$ cat src/rtl/rca_seq_ctrl.sv
// Multi-precision add/subtract sequencer that time-shares one external 4-bit
// ripple-carry adder slice, one nibble per cycle, LSB nibble first.
module rca_seq_ctrl #(
    parameter int WIDTH = 16
) (
    input  logic             clk,
    input  logic             rst,
    input  logic             start,
    input  logic [WIDTH-1:0] a,
    input  logic [WIDTH-1:0] b,
    input  logic             sub,
    output logic             busy,
    output logic             done,
    output logic [WIDTH-1:0] result,
    output logic             carry_out,
    output logic             overflow,
    output logic [3:0]       add_a,
    output logic [3:0]       add_b,
    output logic             add_cin,
    input  logic [3:0]       add_sum,
    input  logic             add_cout
);

    localparam int NIB = WIDTH / 4;
    localparam int IW  = (NIB > 1) ? $clog2(NIB) : 1;
    localparam int BW  = IW + 2;
    localparam logic [IW-1:0] LAST = IW'(NIB - 1);

    typedef enum logic [1:0] {
        S_IDLE = 2'd0,
        S_RUN  = 2'd1,
        S_DONE = 2'd2
    } state_t;

    state_t           state;
    logic [IW-1:0]    idx;
    logic             carry_q;
    logic [WIDTH-1:0] a_reg;
    logic [WIDTH-1:0] b_reg;
    logic [BW-1:0]    base;

    // Bit offset of the nibble being processed this cycle.
    assign base = {idx, 2'b00};

    // Adder slice is combinational: its inputs come straight from the held
    // operands and its outputs are consumed at the same clock edge.
    always_comb begin
        add_a   = 4'd0;
        add_b   = 4'd0;
        add_cin = 1'b0;
        if (state == S_RUN) begin
            add_a   = a_reg[base +: 4];
            add_b   = b_reg[base +: 4];
            add_cin = carry_q;
        end
    end

    always_ff @(posedge clk) begin
        if (rst) begin
            state     <= S_IDLE;
            idx       <= '0;
            carry_q   <= 1'b0;
            a_reg     <= '0;
            b_reg     <= '0;
            busy      <= 1'b0;
            done      <= 1'b0;
            result    <= '0;
            carry_out <= 1'b0;
            overflow  <= 1'b0;
        end else begin
            case (state)
                S_IDLE, S_DONE: begin
                    done <= 1'b0;
                    if (start) begin
                        // Subtraction is A + ~B + 1: invert B once here and
                        // seed the carry chain with the +1.
                        a_reg     <= a;
                        b_reg     <= sub ? ~b : b;
                        carry_q   <= sub;
                        idx       <= '0;
                        carry_out <= 1'b0;
                        overflow  <= 1'b0;
                        busy      <= 1'b1;
                        state     <= S_RUN;
                    end else begin
                        busy  <= 1'b0;
                        state <= S_IDLE;
                    end
                end
                S_RUN: begin
                    result[base +: 4] <= add_sum;
                    carry_q           <= add_cout;
                    if (idx == LAST) begin
                        idx       <= '0;
                        busy      <= 1'b0;
                        done      <= 1'b1;
                        carry_out <= add_cout;
                        // add_sum[3] is the result MSB landing at this edge.
                        overflow  <= (a_reg[WIDTH-1] == b_reg[WIDTH-1]) &&
                                     (add_sum[3] != a_reg[WIDTH-1]);
                        state     <= S_DONE;
                    end else begin
                        idx <= idx + 1'b1;
                    end
                end
                default: begin
                    busy  <= 1'b0;
                    done  <= 1'b0;
                    state <= S_IDLE;
                end
            endcase
        end
    end

endmodule

$ cat config.mk
export PLATFORM = asap7
export DESIGN_NAME = rca_seq_ctrl
export DESIGN_NICKNAME = d
export VERILOG_FILES = /design/src/rtl/rca_seq_ctrl.sv
export SDC_FILE = /design/constraint.sdc
export NUM_CORES = 1
export LEC_CHECK = 0
export ABC_AREA = 1
export BUFFER_PORTS_ARGS = -buffer_cell BUFx2_ASAP7_75t_R
export CAP_MARGIN = 25
export CORE_MARGIN = 2.5
export CORE_UTILIZATION = 37
export CORNER = BC
export DETAILED_ROUTE_END_ITERATION = 8
export GPL_TIMING_DRIVEN = 0
export PLACE_DENSITY = 0.69
export SLEW_MARGIN = 0
export SYNTH_ARGS = -nofsm -noshare
export SYNTH_HDL_FRONTEND = slang
export SYNTH_SLANG_ARGS = --single-unit
$ cat constraint.sdc
# times in ps, capacitances in fF
create_clock -name clk -period 495 [get_ports clk]
set_clock_uncertainty 10 [all_clocks]
set_input_delay 74.25 -clock clk [delete_from_list [all_inputs] [get_ports clk]]
set_output_delay 74.25 -clock clk [all_outputs]
set_load 5 [all_outputs]
==> results of run 1 <==
how the worst max path moves through the flow:
stage | start | to | slack [ps] | depth (start not counted)
floorplan | busy | add_cin | 278 | 4
global placement | idx[1] | add_b[0] | 262 | 4
detailed placement | idx[1] | add_b[0] | 261 | 4
CTS | idx[1] | add_b[0] | 209 | 4
global route | idx[1] | add_b[0] | 200 | 4
finish | idx[1] | add_b[0] | 209 | 4
placed cells by master (no fill, tap or decap):
master    netlist  layout
AND2x4          1       1
AND3x1          1       1
AO21x1          1       1
AOI21x1        27      27
AOI22x1        16      16
BUFx12f         1       1
BUFx2          10      84
BUFx3           3       3
BUFx4           1       1
BUFx4f          0       1
BUFx6f          3       3
DFFHQNx1       56      56
INVx1          55      55
INVx2           3       3
INVx5           1       1
NAND2x1         7       7
NAND2x2         5       5
NAND3x1         1       1
NOR2x1          9       9
NOR2x2          4       4
OA21x2         66      66
OAI21x1        19      19
XOR2x2         16      16
logic make-up after synthesis:
family	count (synthesis)
XOR/XNOR	16
flip-flops	56
AO/OA/AOI/OAI	129
AND/OR/NAND/NOR	28
buffers and inverters	77
worst max-delay path: cells and delay by family, from the launching register on:
| kind | cells | cell delay, ps |
|---|---|---|
| simple gates | 1 | 36 |
| compound gates | 2 | 34 |
| flops | 1 | 64 |
| buf+inv | 1 | 21 |
where the power goes:
part           leakage (nW)  internal, mW  total (mW)  switching, mW
registers              9.08         0.184       0.190        0.00527
logic                  20.0        0.0445      0.0937         0.0492
clock network         0.391        0.0238      0.0763         0.0525
per-stage QoR:
stage	total power, mW	instance area [um2]
floorplan	0.271	41.0
detailed placement	0.290	48.1
global route	0.371	48.7
global placement	0.289	48.1
finish	0.360	48.7
CTS	0.362	48.7
metal layers:
layer	vias up	part of all wire	GRT usage	wire length, um
M2	1405	0.38	0.0866	329
M7	-	0	0	0
M1	1135	-	-	-
M5	0	0.060	0.0205	52
M4	37	0.13	0.0329	115
M3	134	0.43	0.0791	374
M6	0	0	0	0
area by class of cell:
class / instances / area, um2 / area share
timing repair buffer: 67 / 4.88 / 0.100
clock buffer: 8 / 0.627 / 0.0129
tap: 76 / 2.22 / 0.0455
buffer: 18 / 1.79 / 0.0368
inverter: 59 / 2.68 / 0.0551
sequential: 56 / 16.3 / 0.335
multi-input combinational: 173 / 20.2 / 0.414
==> impl_metrics.tcl, run 1 <==
set metrics [dict create \
    crit_path_start_kind "register" \
    rr_startpoint "idx[1]" \
    htree_levels 2 \
    placedCellCount 449 \
    clockBufferDepth 2 \
    yosysTopAreaCellShare 0.398 \
    synth_comb_area_leader "compound AO/OA/AOI/OAI gates" \
    die_w_um 15.5 \
    synth_compound_area_frac 0.354 \
    slowest_stage "DFFHQNx1" \
    antenna_cells 0 \
    clk_pin_slew_ps 36 \
    portBuffers 67 \
    postSynth.asyncResetShare 0 \
    fin_ws_ps 209 \
    rsz0062_at_grt "no" \
    initial_utilization 0.381 \
    reg2reg_slack_ps 320 \
    drc_errors 0 \
    wl_per_cell_um 1.91 \
    fin_setup_tns_ps 0 \
    cts_resized 0 \
    yosys_register_bits 56 \
    detail-route-antenna-nets 0 \
    hpwl_um 711 \
    setup_viol 0 \
    dieArea_um2 241 \
    syn_to_final_growth_pct 18.8 \
    chipHeight_um 15.5 \
    status "complete, no violations" \
    synthXorXnorAreaFrac 0.0626 \
    fin_hold_ws_ps 26.2 \
    place_ws_ps 261 \
    powerDensity_mw_per_mm2 7380 \
    coreArea_um2 107 \
    cpPeakStageDelay_ps 64 \
    synth-seq-area-share 0.398 \
    hold_path_class "input pin to register" \
    yosysTopAreaCell "DFFHQNx1" \
    path_class "register to output port" \
    grt_pass1_wl_mm 1.37 \
    drv_slew 0 \
    period_minus_slack_ps 286 \
    hold_buffers 0 \
    numCtsBuffers 5 \
    layout-drive-gt1-share 0.496 \
    synth.net_count 347 \
    cts_tree "done" \
    cp.required_ps 411 \
    crit_fanout 9 \
    finalHoldViolCount 0 \
    drtPass1Iterations 4 \
    slew_headroom 0.827 \
    final_cells 457 \
    vias 2711 \
    rows 38 \
    synthFlopType "DFFHQNx1" \
    synth.avg_cell_area_um2 0.134 \
    worstPathCellList "NOR2x2 > AOI22x1 > AOI21x1 > BUFx2" \
    ys_top_cells_by_count "OA21x2, DFFHQNx1, INVx1" \
    min_period_over_period 0.578 \
    vias_per_cell 5.93 \
    grt_max_degree 16 \
    synth_cells 306 \
    synth_fa_ha_area_frac 0 \
    worst_setup_path_end_kind "output port" \
    yosys-top-cells-area "DFFHQNx1, OA21x2, AOI21x1, XOR2x2, INVx1" \
    power.leakage_nw 29.5 \
    max_freq_mhz 3500 \
    fin_util 0.453 \
    synthDistinctLibCells 22 \
    ir_worst_vdd_mv 2.35 \
    worstHoldStart "rst" \
    cts_sinks 56 \
    grt_util_all_layers 0.0443 \
    reg2reg_to "result[10]" \
    drtIter0Drc 32 \
    place_congestion 0.538 \
    synth-simple-area-share 0.0757 \
    cp.arrival_ps 202 \
    clk-insertion-delay-late_ps 43 \
    worstHoldPathCells 2 \
    ys_warn_count 1 \
    hold_path_end "idx[0]" \
    nets 421 \
    cts_setup_buffers 0 \
    io_pins 70 \
    rr_worst_depth 4 \
    syn_area_um2 41.0 \
    cts_root_buffer "BUFx2" \
    post-synth-top-count-cell "OA21x2" \
    grt_pass1_vias 2687 \
    tightest_slew_ps 55.4 \
    fillers 533 \
    overflow 0 \
    wl_um 871 \
    max_cap_violations 0 \
]
No activity file was read; power rests on OpenSTA's default activity.
==> inputs of run 2 (changes only) <==
==> constraint.sdc (replaced) <==
# times in ps, capacitances in fF
create_clock -name clk -period 290 [get_ports clk]
set_clock_uncertainty 10 [all_clocks]
set_input_delay 43.5 -clock clk [delete_from_list [all_inputs] [get_ports clk]]
set_output_delay 43.5 -clock clk [all_outputs]
set_load 5 [all_outputs]
==> impl_metrics.tcl, run 2 (same netlist as run 1, synthesis figures left out) <==
set metrics [dict create \
    max_cap_violations 0 \
    worstPathCellList "NOR2x2 > AOI22x1 > AOI21x1 > BUFx2" \
    ir_worst_vdd_mv 4.02 \
    fin_setup_tns_ps 0 \
    crit_family "flip-flops" \
    ff_latch_area_um2 16.3 \
    grt_pass1_wl_mm 1.37 \
    fillers 534 \
    drtIter0Drc 30 \
    wl_per_cell_um 1.90 \
    tightest_slew_ps 55.5 \
    drv_slew 0 \
    fin_ws_ps 34.6 \
    cp.arrival_ps 202 \
    total_power_mw 0.614 \
    coreArea_um2 107 \
    cts_sinks 56 \
    grt_util_all_layers 0.0443 \
    cpPeakStageDelay_ps 64 \
    portBuffers 67 \
    chipHeight_um 15.5 \
    place_congestion 0.538 \
    grt_max_degree 16 \
    clk-insertion-delay-late_ps 43 \
    cts_tree "done" \
    cts_root_buffer "BUFx2" \
    hold_path_class "input pin to register" \
    detail-route-antenna-nets 0 \
    fin_hold_ws_ps 3.75 \
    slowest_stage "DFFHQNx1" \
    drc_errors 0 \
    layout-drive-gt1-share 0.497 \
    rsz0062_at_grt "no" \
    io_pins 70 \
    numCtsBuffers 5 \
    htree_levels 2 \
    dr_wl_m4_um 114 \
    slew_headroom 0.827 \
    stdcell_area_um2 48.8 \
    layout_common_cells "BUFx2, OA21x2, DFFHQNx1" \
    dieArea_um2 241 \
    multiInputGateArea_um2 20.2 \
    final_cells 458 \
    power.leakage_nw 29.5 \
    hpwl_um 711 \
    initial_utilization 0.381 \
    clockBufferDepth 2 \
    finalHoldViolCount 0 \
    syn_to_final_growth_pct 19.0 \
    overflow 0 \
    setup_viol 0 \
    cp.required_ps 237 \
    place_ws_ps 87.2 \
    fin_util 0.454 \
    placedCellCount 449 \
    layout_commonest_cell "BUFx2" \
    worst_setup_path_end_kind "output port" \
    route.m3.wl_um 376 \
    grt_pass1_vias 2693 \
    die_w_um 15.5 \
    period_minus_slack_ps 255 \
    powerDensity_mw_per_mm2 12600 \
    rows 38 \
    clk_pin_slew_ps 36 \
    cts_setup_buffers 0 \
    wl_um 872 \
    drtPass1Iterations 4 \
    path_class "register to output port" \
    crit_fanout 9 \
    worstPathBufferInverterCount 1 \
    nets 422 \
    antenna_cells 0 \
    min_period_over_period 0.881 \
    max_freq_mhz 3920 \
    dpl-instance-area_um2 48.1 \
    wl_m2_um 329 \
    crit_path_start_kind "register" \
    vias_per_cell 5.93 \
    vias 2718 \
    status "complete, no violations" \
]
[run 2: path summary, 6_finish.rpt]
kind / start / to / slack (ps) / cells after the start
worst max-delay path: idx[1] / add_b[0] / 35 / 4
worst min-delay path: add_cout / carry_out / 4 / 3
worst max register to register: idx[1] / result[10] / 115 / 4
worst min register to register: carry_out / carry_out / 26 / 1
[run 2: area by class of cell]
type	count	share of cell area
buffer	18	0.0367
clock buffer	8	0.0128
multi-input combinational	173	0.414
inverter	59	0.0550
timing repair buffer	68	0.102
sequential	56	0.335
tap	76	0.0454
[run 2: layer usage]
metal,global-route usage,vias to the layer above,part of all wire
M1,-,1137,-
M2,0.0865,1414,0.38
M3,0.0794,128,0.43
M4,0.0330,39,0.13
M5,0.0205,0,0.061
M6,0,0,0
M7,0,-,0
[run 2: power breakdown]
| part | switching, mW | internal, mW |
|---|---|---|
| Clock | 0.0896 | 0.0407 |
| Combinational | 0.0840 | 0.0761 |
| Sequential | 0.00900 | 0.315 |
[run 2: worst reg2reg max path: stages, from the launching register on]
cell      delay, ps
DFFHQNx1         64
NOR2x2           36
NAND2x2          35
OAI21x1          13
AOI21x1          10
[run 2: timing repair]
action | 4_1_cts | 5_1_grt
hold buffers | 1 | 0
gates resized for setup | 0 | 0
hold endpoints to repair | 1 | 0
==> inputs of run 3 (changes only) <==
--- a/config.mk
+++ b/config.mk
@@ -6,8 +6,10 @@
 export NUM_CORES = 1
 export LEC_CHECK = 0
 export ABC_AREA = 1
+export ABC_CLOCK_PERIOD_IN_PS = 320
 export BUFFER_PORTS_ARGS = -buffer_cell BUFx2_ASAP7_75t_R
 export CAP_MARGIN = 25
+export CORE_ASPECT_RATIO = 0.75
 export CORE_MARGIN = 2.5
 export CORE_UTILIZATION = 37
 export CORNER = BC
==> constraint.sdc (replaced) <==
# times in ps, capacitances in fF
create_clock -name clk -period 320 [get_ports clk]
set_clock_uncertainty 10 [all_clocks]
set_input_delay 48 -clock clk [delete_from_list [all_inputs] [get_ports clk]]
set_output_delay 48 -clock clk [all_outputs]
set_load 5 [all_outputs]
==> impl_metrics.tcl, run 3 (same netlist as run 1, synthesis figures left out) <==
set metrics [dict create \
    cp.depth 4 \
    clk_pin_slew_ps 26 \
    drc_errors 0 \
    slew_headroom 0.826 \
    crit_path_start_kind "register" \
    clk-insertion-delay-late_ps 47 \
    layout_common_cells "BUFx2, OA21x2, DFFHQNx1" \
    startpoint "idx[1]" \
    cts_setup_buffers 0 \
    place_ws_ps 111 \
    combPwrFrac 0.234 \
    crit_family "flip-flops" \
    grt_util_all_layers 0.0457 \
    fin_setup_tns_ps 0 \
    status "complete, no violations" \
    coreArea_um2 108 \
    cp.arrival_ps 202 \
    switching_share 0.294 \
    critPathCapture "add_b[0]" \
    cpPeakStageDelay_ps 62 \
    ir_worst_vdd_mv 3.24 \
    cts_resized 0 \
    syn_to_final_growth_pct 20.2 \
    overflow 0 \
    fillers 558 \
    worstPathCellList "NOR2x2 > AOI22x1 > AOI21x1 > BUFx2" \
    slowest_stage "DFFHQNx1" \
    pwr-share-clk 0.296 \
    setup_viol 0 \
    min_period_over_period 0.813 \
    rr_startpoint "busy" \
    htree_levels 2 \
    cts_sinks 56 \
    finalHoldViolCount 0 \
    p_sw_mw 0.183 \
    worstPathBufferInverterCount 1 \
    layout_commonest_cell "BUFx2" \
    internal-power_mw 0.440 \
    reg2reg_to "b_reg[15]" \
    tightest_slew_ps 55.6 \
    wl_um 906 \
    hold_path_class "input pin to register" \
    power.leakage_nw 30.2 \
    path_class "register to output port" \
    clockBufferDepth 2 \
    place_congestion 0.535 \
    chipHeight_um 14.1 \
    initial_utilization 0.380 \
    grt_max_degree 20 \
    detail-route-antenna-nets 0 \
    drtIter0Drc 23 \
    cp.required_ps 262 \
    wl_per_cell_um 2.02 \
    vias 2827 \
    rr_worst_depth 5 \
    drtPass1Iterations 4 \
    antenna_cells 0 \
    max_cap_violations 0 \
    drv_slew 0 \
    pwr-share-seq 0.470 \
    powerDensity_mw_per_mm2 12600 \
    layout-drive-gt1-share 0.497 \
    grt_pass1_wl_mm 1.39 \
    numCtsBuffers 5 \
    fin_ws_ps 59.9 \
    cts_root_buffer "BUFx4" \
    vias_per_cell 6.31 \
    nets 422 \
    dieArea_um2 242 \
    worst_setup_path_end_kind "output port" \
    reg2reg_slack_ps 149 \
    portBuffers 67 \
    grt_pass1_vias 2667 \
    cts_tree "done" \
    rsz0062_at_grt "no" \
    rows 33 \
    die_w_um 17.2 \
    io_pins 70 \
    hpwl_um 729 \
    period_minus_slack_ps 260 \
    max_freq_mhz 3840 \
    hold_buffers 1 \
    crit_fanout 9 \
]
-- run 3: cell types whose count changed in the layout (fill, tap and decap cells not counted), sizes merged --
cell and delta:
INV +1, BUF -2, CKINVDC +1
-- run 3: power by group through the flow --
stage / Combinational (mW) / Sequential, mW / Clock, mW
floorplan: 0.117 / 0.302 / 0
global placement: 0.145 / 0.303 / 0
detailed placement: 0.146 / 0.303 / 0
CTS: 0.147 / 0.293 / 0.188
global route: 0.153 / 0.294 / 0.195
finish: 0.146 / 0.293 / 0.185
-- run 3: tightest hold or removal path, delay by kind of cell --
| kind | cells | cell delay, ps |
|---|---|---|
| buffers and inverters | 1 | 12 |
| AND/OR/NAND/NOR | 1 | 9 |
| AO/OA/AOI/OAI | 1 | 6 |
-- run 3: worst min-delay path by stage --
stage | cells after the start | start | slack, ps | to
after detailed placement | 1 | overflow | 25 | overflow
after global placement | 1 | carry_out | 25 | carry_out
after floorplan | 1 | carry_out | 24 | carry_out
final | 3 | add_cout | 4 | carry_out
after CTS | 3 | add_cout | 4 | carry_out
after global routing | 3 | add_cout | 2 | carry_out
-- run 3: per-layer routing --
metal	wire length, um	GRT usage	vias up
M1	-	-	1137
M2	379	0.102	1506
M3	345	0.0741	130
M4	92	0.0222	54
M5	89	0.0290	0
M6	0	0	0
M7	0	0	-
-- run 3: final cells by class --
class                           instances  area [um2]  area share
Timing Repair Buffer                   68        4.96       0.101
Multi-Input combinational cell        173        20.2       0.410
Sequential cell                        56        16.3       0.331
Clock buffer                            6       0.948      0.0192
Buffer                                 18        1.79      0.0364
Inverter                               59        2.68      0.0544
Clock inverter                          2       0.452     0.00917
Tap cell                               66        1.92      0.0391
-- run 3: metrics by stage --
stage / utilization / hold slack [ps] / area, um2 / power, mW / std cells
after floorplan: - / 24.1 / 41.0 / 0.420 / 306
after global placement: 0.444 / 25.2 / 47.8 / 0.448 / 439
after detailed placement: 0.444 / 25.3 / 47.8 / 0.449 / 439
after CTS: 0.457 / 3.69 / 49.3 / 0.627 / 448
after global routing: 0.457 / 1.83 / 49.3 / 0.642 / 448
final: 0.457 / 4.13 / 49.3 / 0.623 / 448
